--- config.mk ---
export PLATFORM = ihp-sg13g2
export DESIGN_NAME = jk_counter_ctrl
export DESIGN_NICKNAME = d
export VERILOG_FILES = /design/src/rtl/jk_counter_ctrl.sv
export SDC_FILE = /design/constraint.sdc
export NUM_CORES = 1
export LEC_CHECK = 0
export ABC_AREA = 1
export BUFFER_PORTS_ARGS = -buffer_cell sg13g2_buf_1
export CAP_MARGIN = 25
export CORE_AREA = 22 22 85 88
export CTS_BUF_LIST = sg13g2_buf_8
export DETAILED_ROUTE_END_ITERATION = 6
export DIE_AREA = 0 0 107 110
export SYNTH_ARGS = -nofsm -noshare
export SYNTH_HDL_FRONTEND = slang
export SYNTH_SLANG_ARGS = --single-unit
--- constraint.sdc ---
create_clock -name clk -period 0.9 [get_ports clk]
set_input_delay 0.09 -clock clk [delete_from_list [all_inputs] [get_ports clk]]
set_output_delay 0.09 -clock clk [all_outputs]
set_load 0.03 [all_outputs]
--- src/rtl/jk_counter_ctrl.sv ---
// ---------------------------------------------------------------------------
// jk_counter_ctrl
//
// Modulo-MODULUS up/down counter whose state is held in a bank of JK
// flip-flops, one per bit. The block computes the J/K excitation for that
// bank every cycle. It also keeps the bank state itself (r_q), so it can run
// standalone or sit upstream of an external JK register.
//
// Parameters
//   WIDTH    bit width of count, din, J and K
//   MODULUS  count range 0..MODULUS-1; legal range is 2..2**WIDTH
//
// Ports
//   clk    in   rising-edge clock
//   reset  in   asynchronous, active-high; clears the count
//   en     in   count enable
//   up     in   direction: 1 = increment, 0 = decrement
//   load   in   synchronous parallel load; wins over en
//   din    in   load value; saturates to MODULUS-1 when out of range
//   Q      out  present count (JK bank state)
//   Qnot   out  bitwise complement of Q
//   J      out  J excitation for the next clock edge (combinational)
//   K      out  K excitation for the next clock edge (combinational)
//   tc     out  terminal count; a wrap happens on the next edge (combinational)
//   wrap   out  registered one-cycle pulse in the cycle after a wrap
// ---------------------------------------------------------------------------
module jk_counter_ctrl #(
  parameter int WIDTH   = 4,
  parameter int MODULUS = 10
) (
  input  logic             clk,
  input  logic             reset,
  input  logic             en,
  input  logic             up,
  input  logic             load,
  input  logic [WIDTH-1:0] din,
  output logic [WIDTH-1:0] Q,
  output logic [WIDTH-1:0] Qnot,
  output logic [WIDTH-1:0] J,
  output logic [WIDTH-1:0] K,
  output logic             tc,
  output logic             wrap
);

  // MODULUS may equal 2**WIDTH, so the range check needs one extra bit.
  localparam logic [WIDTH:0]   MOD_EXT = (WIDTH+1)'(MODULUS);
  localparam logic [WIDTH-1:0] MAX_Q   = WIDTH'(MODULUS - 1);
  localparam logic [WIDTH-1:0] ZERO_Q  = {WIDTH{1'b0}};
  localparam logic [WIDTH-1:0] ONE_Q   = WIDTH'(32'd1);

  // Selects which excitation form drives the JK bank this cycle.
  typedef enum logic [1:0] {
    EXC_IDLE  = 2'd0,
    EXC_LOAD  = 2'd1,
    EXC_COUNT = 2'd2
  } exc_mode_t;

  logic [WIDTH-1:0] r_q;
  logic             r_wrap;

  logic [WIDTH-1:0] w_target;
  exc_mode_t        w_mode;
  logic [WIDTH-1:0] w_j;
  logic [WIDTH-1:0] w_k;
  logic [WIDTH-1:0] w_q_next;
  logic             w_q_legal;
  logic             w_din_legal;
  logic             w_at_max;
  logic             w_at_zero;
  logic             w_tc;

  // Single JK flip-flop: 00 hold, 01 clear, 10 set, 11 toggle.
  function automatic logic jk_bit(input logic q, input logic j, input logic k);
    logic nxt;
    case ({j, k})
      2'b00:   nxt = q;
      2'b01:   nxt = 1'b0;
      2'b10:   nxt = 1'b1;
      2'b11:   nxt = ~q;
      default: nxt = q;
    endcase
    return nxt;
  endfunction

  assign w_q_legal   = ({1'b0, r_q} < MOD_EXT);
  assign w_din_legal = ({1'b0, din} < MOD_EXT);
  assign w_at_max    = (r_q == MAX_Q);
  assign w_at_zero   = (r_q == ZERO_Q);

  // Next-state target and excitation mode: load, then count, then idle.
  // An out-of-range state recovers on the next count edge. Counting up
  // goes to 0. Counting down goes to MODULUS-1.
  always_comb begin
    w_target = r_q;
    w_mode   = EXC_IDLE;
    if (load) begin
      w_mode = EXC_LOAD;
      if (w_din_legal) begin
        w_target = din;
      end else begin
        w_target = MAX_Q;
      end
    end else if (en) begin
      w_mode = EXC_COUNT;
      if (up) begin
        if (w_at_max || !w_q_legal) begin
          w_target = ZERO_Q;
        end else begin
          w_target = r_q + ONE_Q;
        end
      end else begin
        if (w_at_zero || !w_q_legal) begin
          w_target = MAX_Q;
        end else begin
          w_target = r_q - ONE_Q;
        end
      end
    end else begin
      w_mode   = EXC_IDLE;
      w_target = r_q;
    end
  end

  // Excitation encoding.
  // A load uses set/reset form, so the result does not depend on the old state.
  // A count uses toggle form, so only the bits that change are excited.
  always_comb begin
    w_j = {WIDTH{1'b0}};
    w_k = {WIDTH{1'b0}};
    case (w_mode)
      EXC_LOAD: begin
        w_j = w_target;
        w_k = ~w_target;
      end
      EXC_COUNT: begin
        w_j = r_q ^ w_target;
        w_k = r_q ^ w_target;
      end
      EXC_IDLE: begin
        w_j = {WIDTH{1'b0}};
        w_k = {WIDTH{1'b0}};
      end
      default: begin
        w_j = {WIDTH{1'b0}};
        w_k = {WIDTH{1'b0}};
      end
    endcase
  end

  // Terminal count means the next edge wraps. A load suppresses it.
  assign w_tc = en & ~load & ((up & w_at_max) | (~up & w_at_zero));

  // Next value of each bank bit, taken only from its own J/K pair.
  always_comb begin
    w_q_next = r_q;
    for (int i = 0; i < WIDTH; i++) begin
      w_q_next[i] = jk_bit(r_q[i], w_j[i], w_k[i]);
    end
  end

  // JK bank state register.
  always_ff @(posedge clk or posedge reset) begin
    if (reset) begin
      r_q <= {WIDTH{1'b0}};
    end else begin
      r_q <= w_q_next;
    end
  end

  // Wrap pulse: registered terminal count.
  always_ff @(posedge clk or posedge reset) begin
    if (reset) begin
      r_wrap <= 1'b0;
    end else begin
      r_wrap <= w_tc;
    end
  end

  assign Q    = r_q;
  assign Qnot = ~r_q;
  assign J    = w_j;
  assign K    = w_k;
  assign tc   = w_tc;
  assign wrap = r_wrap;

endmodule

Word level (Yosys, flattened, before mapping)
Cells that the tools add are included.

word-level totals
  flip-flop bits (word level) = 5
  logic and storage cells = 60

cells by class
  add/subtract/negate cells = 2
  order comparisons = 2
  eq/ne operators = 15
  muxes and demuxes = 14
  bitwise operators = 14
  reduce and logical (&&, ||, !) cells = 8

operator list
  kind                   number
  $mux W4                6
  $eq A2 B2 Y1 const B   9
  $pmux W4 S2            2
  $pmux W1 S3            4
  $eq A2 B1 Y1 const B   5
  $logic_not A2 Y1       4
  $lt A4 B4 Y1 const B   2
  $not A4 Y4             2
  $not A1 Y1             6
  $add A4 B1 Y4 const B  1
  $and A1 B1 Y1          4
  $eq A4 B4 Y1 const B   1
  $logic_not A4 Y1       1
  $mux W2                2
  $sub A4 B1 Y4 const B  1
  $xor A4 B4 Y4          1
  $logic_or A1 B1 Y1     2
  $logic_not A1 Y1       1
  $or A1 B1 Y1           1

Logic depth before layout (Yosys ltp)
Gate-level depths: netlist (run 1).

  depth in word-level cells = 11
  depth in mapped cells = 12
  mapped depth without buffers = 12

Worst setup path after synthesis (run 1)
OpenSTA, ideal clock, no wires.

  path type = register to output
  start = register r_q[3], in the netlist Q[3]
  end = output J[2]
  arrival = 1.116 ns
  required time = 0.810 ns
  setup slack = -0.306 ns
  cell stages (with the launch flop) = 12
  buffers on the path = 0
  cells stage by stage = dfrbpq_1 inv_2 nand3_1 nand2_1 nor2b_1 nand2_2 nand2_2 nand2_2 nand2_2 nand2_1 nand3_1 nand2_1

on the way
  word-level cells in the longest chain between the ends = 9
  elaborated cells on any way between the ends = 13
  those cells by class = order compare (1); eq/ne (1); mux (6); bitwise (1); reduce/logical (4)

RTL lines
  element                                RTL line  source
  from (decl)                            58        logic [WIDTH-1:0] r_q;
  from (signal assigned)                 164       r_q <= {WIDTH{1'b0}};
  from (signal assigned)                 166       r_q <= w_q_next;
  $lt A4 B4 Y1                           85        assign w_q_legal = ({1'b0, r_q} < MOD_EXT);
  $logic_not A1 Y1                       106, 112
  $logic_or A1 B1 Y1 (on tied branches)  112, 106
  $mux W4 (on tied branches)             112, 106
  $mux W4 *                              105       if (up) begin
  $mux W4 *                              103       end else if (en) begin
  $mux W4 *                              96        if (load) begin
  $xor A4 B4 Y4                          136       w_j = r_q ^ w_target;
  $pmux W4 S2 *                          130       case (w_mode)
  to (decl)                              39        output logic [WIDTH-1:0] J,

Every way passes the cells marked *; elsewhere a longest branch is shown, timed or not.

Final worst setup path (run 1)
  start = register r_q[1], in the netlist Q[1]
  end = output J[1]

on the way
  word-level cells in the longest chain between the ends = 9
  elaborated cells on any way between the ends = 15
  those cells by class = add/sub (2); order compare (1); eq/ne (1); mux (6); bitwise (1); reduce/logical (4)

RTL lines
  element                                RTL line
  $lt A4 B4 Y1                           85
  $logic_not A1 Y1                       106, 112
  $logic_or A1 B1 Y1 (on tied branches)  112, 106
  $mux W4 (on tied branches)             112, 106
  $mux W4                                105
  $mux W4                                103
  $mux W4                                96
  $xor A4 B4 Y4                          136
  $pmux W4 S2 *                          130

Marked as above.

==> results of run 1 <==
[layer usage]
| metal | wire [µm] | track usage, % |
|---|---|---|
| Metal5 | 0 | 0 |
| Metal4 | 157 | 0 |
| Metal3 | 1360 | 6.21 |
| Metal2 | 1950 | 11.3 |
[metrics by stage]
stage	worst slack (ps)	TNS [ps]	instances	utilization, %
3_3_place_gp	-262	-1670	158	37.1
3_5_place_dp	-311	-2110	158	37.1
2_1_floorplan	-144	-811	94	-
4_1_cts	-353	-3020	172	45.8
5_1_grt	-481	-4060	172	47.1
6_report	-423	-3210	172	47.1
[critical path: stages (launching register included)]
cell             delay (ps)
sg13g2_dfrbpq_2         200
sg13g2_nor2_2            90
sg13g2_nand3_1          150
sg13g2_nand3_1           90
sg13g2_nand2b_1          80
sg13g2_nand2_2           50
sg13g2_nand2_2           60
sg13g2_nand3_1           50
sg13g2_nand3_1          170
sg13g2_nand2_2           90
sg13g2_buf_8             90
[final cells by class]
type	count	share of cell area (%)
multi-input cells	72	39.3
repair buffers	75	37.8
flip-flops and latches	5	13.3
inverters	16	5.72
clock buffers	3	3.72
clock inverters	1	0.286
[worst max path at each step]
stage | start | to | slack, ps | cells after the start
floorplan | Q[0] | J[1] | -140 | 11
global placement | Q[2] | K[2] | -260 | 12
detailed placement | Q[0] | J[1] | -310 | 10
CTS | Q[0] | K[3] | -350 | 13
global route | Q[1] | J[1] | -480 | 10
finish | Q[1] | J[1] | -420 | 10
[power groups by stage]
stage	clock network (mW)	logic (mW)	registers [mW]
floorplan	0	0.231	0.383
global placement	0	0.404	0.358
detailed placement	0	0.419	0.360
CTS	0.330	0.523	0.359
global route	0.342	0.595	0.361
finish	0.326	0.549	0.358
[sequential cells by signal, indices dropped and copies added, names as in the netlist]
name  count
wrap      1
Q         4
[cells in the final DEF (no fill, tap or decap)]
cell type / synthesis / routed
sg13g2_a21oi_2: 0 / 2
sg13g2_a21o_1: 1 / 1
sg13g2_a21oi_1: 6 / 4
sg13g2_nor2b_2: 0 / 2
sg13g2_buf_1: 1 / 59
sg13g2_inv_4: 0 / 3
sg13g2_nand2_2: 10 / 27
sg13g2_inv_2: 3 / 3
sg13g2_nand3_1: 10 / 10
sg13g2_nor3_2: 0 / 3
sg13g2_buf_2: 0 / 6
sg13g2_nand2b_1: 2 / 2
sg13g2_inv_1: 13 / 11
sg13g2_xnor2_1: 2 / 2
sg13g2_nor2_1: 3 / 2
sg13g2_buf_8: 0 / 13
sg13g2_o21ai_1: 5 / 5
sg13g2_nor2_2: 2 / 3
sg13g2_dfrbpq_2: 0 / 4
sg13g2_and3_1: 1 / 1
sg13g2_nand2_1: 25 / 8
sg13g2_dfrbpq_1: 5 / 1
[logic make-up after synthesis]
| kind of cell | count (synthesis) |
|---|---|
| compound gates | 12 |
| xor+xnor | 2 |
| buf+inv | 17 |
| flops | 5 |
| simple gates | 58 |
[repair_timing]
item                       in CTS  in global routing
resized for setup              40                 15
pin swaps                      13                  7
setup buffers                  13                  3
setup endpoints to repair      12                 14
==> results.cfg, run 1 <==
[clock_network]
cts_buffer_depth = 2
post_cts_hold_buffer_count = 0
cts_htree_levels = 1
ctsRootBufferMaster = sg13g2_buf_8
numClockSinks = 5
cts_tree = done
worst_setup_hold_path_clk_slew_ps = 20
clock_latency_of_the_later_clocked_register_in_the_worst_skew_pair_ps = 120
cts_made_buffers = 3

[logic_synthesis]
synth-xor-area-share_pct = 2.94
synth_area_leader_cell = sg13g2_dfrbpq_1
synth_comb_area_leader = simple AND/OR/NAND/NOR gates
netlist_top_cells_area = sg13g2_dfrbpq_1 25%, sg13g2_nand2_1 18%, sg13g2_nand2_2 11%
synth.distinct_cells = 17
syn-num-nets = 103
post_syn_area_per_cell_um2 = 10.5
synth_most_common_cell = sg13g2_nand2_1
yosysWarnings = 1
synthSimpleGateAreaFrac_pct = 50.7
netlist_top_cells_count = 25 x sg13g2_nand2_1, 13 x sg13g2_inv_1, 10 x sg13g2_nand2_2, 10 x sg13g2_nand3_1, 6 x sg13g2_a21oi_1
yosys-mux-area-fraction_pct = 0
ys_seq_elements = 5
synth_area_um2 = 987
syn_inst = 94
synth_compound_area_share_pct = 11.4
ys_dominant_reg_cell = sg13g2_dfrbpq_1
seq_area_frac_synth_pct = 24.8
synth_largest_type_area_fraction_pct = 24.8

[timing]
holdWs_ps = 225
tightest_slew_ps = 178
finClkSkew_ps = 2.20
finalCritPeriodShare_pct = 147
maxSlewViolCount = 0
fin_crit_ps = 1320
grt_setup_unrepaired = true
report.final.hold_viol_count = 0
slack_of_the_critical_path_ps = -423
fmax_mhz = 756
max-slew-margin-rel_pct = 92.9
timing.final.setup_violations = 13
drv_fanout = 0

[floorplanning]
fp.dieH_um = 110
io_pins = 27
design.die.area_um2 = 11800
tapCellCount = 0
starting_density_pct = 24.4
dieWidth_um = 107
coreArea_um2 = 4040
core.rowCount = 17

[power]
p_int_uw = 825
total_leakage_power_nw = 147
powerDensity_nw_per_um2 = 647
vdd_ir_drop_max_v = 0.00311
switching_share_pct = 33.0
switching_power_uw = 407
pwr-share-seq_pct = 29.0
clock_power_share_pct = 26.4
combinationalPowerShare_pct = 44.5
fin_total_pwr_mw = 1.23

[status]
run_status = complete, but fails checks
failed_checks = setup timing

[worst_setup_path]
worst-r2r-setup-slack_ps = -100
timing.rr.end = wrap
crit_path_start_kind = flop
worstPathMaxFanout = 4
worstPathArrival_ps = 1230
endpoint_kind = output port
worstReg2RegStart = Q[1]
worstPathRequired_ps = 810
timing.reg2reg.worst_path_depth = 7
setup.worst_path.class = reg -> out

[cells_and_area]
share_of_post_route_cells_with_drive_strength_above_1_pct = 38.4
sequential_cell_area_um2 = 252
area_occupied_by_multi_input_gates_um2 = 748
nets = 182
fillers = 261
antennaDiodeCount = 0
area_delta_synth_final_pct = 92.8
final_cell_area_um2 = 1900

[detailed_routing]
post_drt_wl_per_cell_um = 20.2
ant_nets = 0
firstDrtPassIters = 4
vias_per_cell = 4.95
wl_um = 3480
detailroute.via_count = 852
drt_drc = 0
dr.first_iter.drc_count = 79

[grt]
grt_use_total_pct = 4.24
grt_pass1_wl_um = 5440
initial_antenna_violation_count = 0
grt_max_degree = 7
first_global_vias = 845
globalRouteOverflowTotal = 0

[min_path]
worst_hold_path_type = in -> reg
hp-start = din[2]
worstHoldEndpoint = Q[2]
hold_path_depth = 3

[place]
dpl-instance-area_um2 = 1500
detailedPlacementHpwl_um = 2770
finalWeightedCongestion = 0.518
numPortBuffers = 26

[flow_run]
timing.max_cap.violations = 0
(Power assumes the default switching activity.)
==> inputs of run 2 (changes only) <==
Settings changed: CELL_PAD_IN_SITES_DETAIL_PLACEMENT set to 1, CELL_PAD_IN_SITES_GLOBAL_PLACEMENT set to 1, PLACE_DENSITY_LB_ADDON set to 0.1.
==> results.cfg, run 2 (synthesized netlist as in run 1, its figures left out) <==
[timing]
finClkSkew_ps = 0.0683
timing.final.setup_violations = 14
holdWs_ps = 282
finalCritPeriodShare_pct = 148
grt_setup_unrepaired = true
report.final.hold_viol_count = 0
slack_of_the_critical_path_ps = -436
fin_setup_tns_ps = -3440
fin_crit_ps = 1340
tightest_slew_ps = 194
max-slew-margin-rel_pct = 92.3
maxSlewViolCount = 0
drv_fanout = 0
fmax_mhz = 748

[worst_setup_path]
endpoint_kind = output port
worstPathMaxFanout = 3
worst-r2r-setup-slack_ps = -160
setup.worst_path.class = reg -> out
worstPathRequired_ps = 810
worstPathArrival_ps = 1250
crit_path_start_kind = flop

[power]
vdd_ir_drop_max_v = 0.0135
powerDensity_nw_per_um2 = 646
total_leakage_power_nw = 129

[clock_network]
cts_made_buffers = 3
post_cts_hold_buffer_count = 0
clock_latency_of_the_later_clocked_register_in_the_worst_skew_pair_ps = 120
ctsRootBufferMaster = sg13g2_buf_8
cts_buffer_depth = 2
cts_htree_levels = 1
cts_tree = done
worst_setup_hold_path_clk_slew_ps = 20
numClockSinks = 5

[detailed_routing]
drt_drc = 0
post_drt_wl_per_cell_um = 21.2
metal3_length_um = 1420
firstDrtPassIters = 4
ant_nets = 0
vias_per_cell = 4.83
dr_wl_metal4_um = 25
drt-metal2-wl_um = 2220
dr.first_iter.drc_count = 17
detailroute.via_count = 836
wl_um = 3670

[min_path]
worst_hold_path_type = in -> reg

[grt]
grt_pass1_wl_um = 5620
grt_use_total_pct = 4.37
initial_antenna_violation_count = 0
globalRouteOverflowTotal = 0
first_global_vias = 854
grt_max_degree = 7

[cells_and_area]
nets = 183
area_delta_synth_final_pct = 93.8
largest_register_ff_count = 4
final_cell_area_um2 = 1910
antennaDiodeCount = 0
fillers = 325
final_cell_mix = 56 x sg13g2_buf_1, 26 x sg13g2_nand2_2, 13 x sg13g2_buf_8, 11 x sg13g2_inv_1
area_occupied_by_multi_input_gates_um2 = 742
sequential_cell_area_um2 = 252
layout.cells.most_common = sg13g2_buf_1
share_of_post_route_cells_with_drive_strength_above_1_pct = 39.3

[place]
detailedPlace.worstSlack_ps = -349
finalWeightedCongestion = 0.528
numPortBuffers = 26
detailedPlacementHpwl_um = 2920
dpl-instance-area_um2 = 1520

[floorplanning]
starting_density_pct = 24.4
core.rowCount = 17
fp.dieH_um = 110
coreArea_um2 = 4040
design.die.area_um2 = 11800
tapCellCount = 0
io_pins = 27
dieWidth_um = 107

[status]
run_status = complete, but fails checks
failed_checks = setup timing

[flow_run]
timing.max_cap.violations = 0
-- run 2: changes by cell type in the layout (fill, tap and decap cells not counted) --
cell / previous run / this run
sg13g2_nand2_2: 27 / 26
sg13g2_buf_1: 59 / 56
sg13g2_nand2_1: 8 / 9
sg13g2_a21oi_2: 2 / 3
sg13g2_nor2b_2: 2 / 0
sg13g2_buf_2: 6 / 10
sg13g2_a21oi_1: 4 / 3
sg13g2_nor2b_1: 0 / 2
-- run 2: final cells by class --
cell class | count | share of cell area, %
inverters | 16 | 5.69
clock buffers | 3 | 3.70
repair buffers | 76 | 38.3
flip-flops and latches | 5 | 13.2
clock inverters | 1 | 0.285
multi-input cells | 72 | 38.8
-- run 2: layer usage --
metal | GRT usage, % | part of all wire (%) | up-vias
Metal1 | - | - | 457
Metal2 | 11.9 | 61 | 376
Metal3 | 6.21 | 39 | 3
Metal4 | 0 | 0.68 | 0
Metal5 | 0 | 0 | -
-- run 2: final timing paths --
check                      startpoint   end  depth (start not counted)
max reg2reg                      Q[1]  Q[0]                         11
min reg2reg                      Q[0]  Q[0]                          4
min in group asynchronous       reset  Q[2]                          2
min                            din[3]  Q[3]                          4
max in group asynchronous       reset  Q[3]                          2
max                              Q[2]  K[1]                         11
-- run 2: per-stage QoR --
step	utilization [%]	instances	power, mW
5_1_grt	47.3	173	1.31
4_1_cts	44.4	168	1.20
6_report	47.3	173	1.23
3_3_place_gp	37.6	160	0.780
3_5_place_dp	37.6	160	0.791
2_1_floorplan	-	94	0.613
-- run 2: what timing repair did --
| action | in CTS | in global routing |
|---|---|---|
| pin swaps | 14 | 15 |
| resized for setup | 34 | 22 |
| setup endpoints to repair | 13 | 14 |
| setup buffers | 5 | 12 |
-- run 2: where the power goes --
group          internal [mW]  switching (mW)
logic                  0.249           0.311
registers              0.335          0.0205
clock network          0.247          0.0721
total                  0.831           0.403
-- run 2: critical path, cell delays in order, from the launching register on --
cell	delay [ps]
sg13g2_dfrbpq_2	190
sg13g2_nor2_2	100
sg13g2_nand3_1	140
sg13g2_buf_1	100
sg13g2_nand3_1	60
sg13g2_nand2b_1	90
sg13g2_nand2_2	40
sg13g2_nand2_2	50
sg13g2_nand3_1	40
sg13g2_nand3_1	140
sg13g2_nand2_2	80
sg13g2_buf_8	90
==> inputs of run 3 (changes only) <==
Settings changed: ABC_AREA 1 to unset.
==> results.cfg, run 3 <==
[clock_network]
ctsRootBufferMaster = sg13g2_buf_8
cts_buffer_depth = 2
cts_htree_levels = 1
clock_latency_of_the_later_clocked_register_in_the_worst_skew_pair_ps = 120
worst_setup_hold_path_clk_slew_ps = 20
cts_tree = done
cts_made_buffers = 3
numClockSinks = 5

[power]
switching_share_pct = 31.4
fin_total_pwr_mw = 1.24
pwr-share-seq_pct = 28.6
total_leakage_power_nw = 119
switching_power_uw = 390
clock_power_share_pct = 26.2
powerDensity_nw_per_um2 = 618
p_int_uw = 852
vdd_ir_drop_max_v = 0.0150
combinationalPowerShare_pct = 45.2

[cells_and_area]
layout.cells.most_common = sg13g2_buf_1
antennaDiodeCount = 0
finish.utilization_pct = 49.8
largest_register_ff_count = 4
share_of_post_route_cells_with_drive_strength_above_1_pct = 25.3
final_cell_mix = 61 x sg13g2_buf_1, 13 x sg13g2_buf_8, 12 x sg13g2_o21ai_1, 12 x sg13g2_buf_2, 8 x sg13g2_nand2b_1
area_delta_synth_final_pct = 59.0
final-instance-count-excl-fill = 178
nets = 188

[floorplanning]
dieWidth_um = 107
tapCellCount = 0
coreArea_um2 = 4040
starting_density_pct = 31.3
core.rowCount = 17
design.die.area_um2 = 11800
fp.dieH_um = 110
io_pins = 27

[detailed_routing]
ant_nets = 0
post_drt_wl_per_cell_um = 23.7
firstDrtPassIters = 4
wl_um = 4220
detailroute.via_count = 941
dr.first_iter.drc_count = 49
vias_per_cell = 5.29
drt_drc = 0

[timing]
holdWs_ps = 212
max-slew-margin-rel_pct = 92.2
finalCritPeriodShare_pct = 121
finClkSkew_ps = 0.255
timing.final.setup_violations = 12
drv_fanout = 0
report.final.hold_viol_count = 0
maxSlewViolCount = 0
tightest_slew_ps = 197
slack_of_the_critical_path_ps = -186
fmax_mhz = 920
grt_setup_unrepaired = true
fin_crit_ps = 1090

[logic_synthesis]
synth_largest_type_area_fraction_pct = 19.4
synth_area_leader_cell = sg13g2_dfrbpq_1
synth.distinct_cells = 30
seq_area_frac_synth_pct = 19.4
ys_seq_elements = 5
netlist_top_cells_area = sg13g2_dfrbpq_1 19%, sg13g2_o21ai_1 8.6%, sg13g2_buf_8 7.5%
synth_most_common_cell = sg13g2_o21ai_1
syn_inst = 96
ys_dominant_reg_cell = sg13g2_dfrbpq_1
netlist_top_cells_count = 12 x sg13g2_o21ai_1, 8 x sg13g2_nand2b_1, 8 x sg13g2_nor2_1, 7 x sg13g2_inv_1
syn-num-nets = 105
yosysWarnings = 1
post_syn_area_per_cell_um2 = 13.2
synth_area_um2 = 1260

[flow_run]
timing.max_cap.violations = 0

[worst_setup_path]
crit_path_top_delay_cell = sg13g2_dfrbpq_2
worstPathArrival_ps = 1000
worstPathMaxFanout = 4
endpoint_kind = output port
worst-path-buf-inv = 2
crit_path_start_kind = flop
cp_cell_instances = buf_1 -> nor2_2 -> a221oi_1 -> nor3_2 -> a21o_2 -> buf_8
worst_path_largest_cell_delay_ps = 210
worstPathRequired_ps = 810
critical_path.top_delay_family = compound AO/OA/AOI/OAI gates
setup.worst_path.class = reg -> out

[place]
numPortBuffers = 26
dpl.cell_count = 160
detailedPlacementHpwl_um = 3290
finalWeightedCongestion = 0.471

[grt]
grt_max_degree = 9
globalRouteOverflowTotal = 0
initial_antenna_violation_count = 0
first_global_vias = 979
grt_pass1_wl_um = 6350
grt_use_total_pct = 5.01

[min_path]
worst_hold_path_type = in -> reg

[status]
failed_checks = setup timing
run_status = complete, but fails checks
## run 3: cell types whose count changed in the layout (fill, tap and decap cells not counted), moves of 5 or more
cell	delta
sg13g2_buf_1	+5
sg13g2_nand2_2	-26
sg13g2_nand2b_1	+6
sg13g2_nand3_1	-7
sg13g2_o21ai_1	+7
## run 3: per-stage QoR
stage	TNS, ps	setup WS, ps	cell area, µm²
after floorplan	-95.3	-25.6	1290
after global placement	-735	-101	1650
after detailed placement	-1120	-152	1650
after CTS	-1150	-153	1960
after global routing	-2240	-236	2010
final	-1390	-186	2010
## run 3: metal layers
metal,wire length (µm),GRT usage [%],vias to the layer above,share of wire [%]
Metal5,0,0,-,0
Metal2,2510,13.4,420,59
Metal4,84,0,0,2.0
Metal3,1630,7.32,18,39
Metal1,-,-,503,-
## run 3: worst reg2reg max path, delay by kind of cell (launching register included)
| kind | cells | stage delay (ps) |
|---|---|---|
| AO/OA/AOI/OAI | 2 | 320 |
| buffers and inverters | 2 | 230 |
| flip-flops | 1 | 210 |
| AND/OR/NAND/NOR | 2 | 80 |
## run 3: worst paths after layout
check                        to  slack [ps]    from  cells after the start
setup / recovery           K[2]        -190    Q[1]                      6
hold / removal             Q[2]         210  din[2]                      3
setup reg to reg           Q[2]         -80    Q[1]                      6
hold reg to reg            Q[3]         520    Q[3]                      3
max in group asynchronous  wrap         590   reset                      2
min in group asynchronous  Q[0]         290   reset                      2
## run 3: layout make-up
| cell class | instances | area (µm²) |
|---|---|---|
| Sequential cell | 5 | 252 |
| Fill cell | 333 | 2030 |
| Inverter | 8 | 58.1 |
| Timing Repair Buffer | 84 | 802 |
| Multi-Input combinational cell | 77 | 822 |
| Clock inverter | 1 | 5.44 |
| Clock buffer | 3 | 70.8 |
## run 3: power groups by stage
stage | clock (mW) | sequential [mW] | combinational [mW]
floorplan | 0 | 0.375 | 0.303
global placement | 0 | 0.356 | 0.444
detailed placement | 0 | 0.357 | 0.450
CTS | 0.328 | 0.356 | 0.537
global route | 0.348 | 0.359 | 0.606
finish | 0.326 | 0.356 | 0.561
## run 3: repair_timing
| item | 4_1_cts | 5_1_grt |
|---|---|---|
| pin swaps | 14 | 14 |
| hold buffers | 0 | 0 |
| resized for setup | 25 | 8 |
| setup buffers | 18 | 7 |
| endpoints found under the setup margin | 12 | 14 |
## run 3: kinds of logic (layout without fill, tap and decap cells)
kind of cell | after synthesis | after routing | share of synthesized area (%)
flops | 5 | 5 | 19.4
simple gates | 47 | 47 | 35.0
buf+inv | 14 | 96 | 18.2
mux | 1 | 1 | 1.58
xor+xnor | 3 | 3 | 3.44
compound gates | 26 | 26 | 22.4
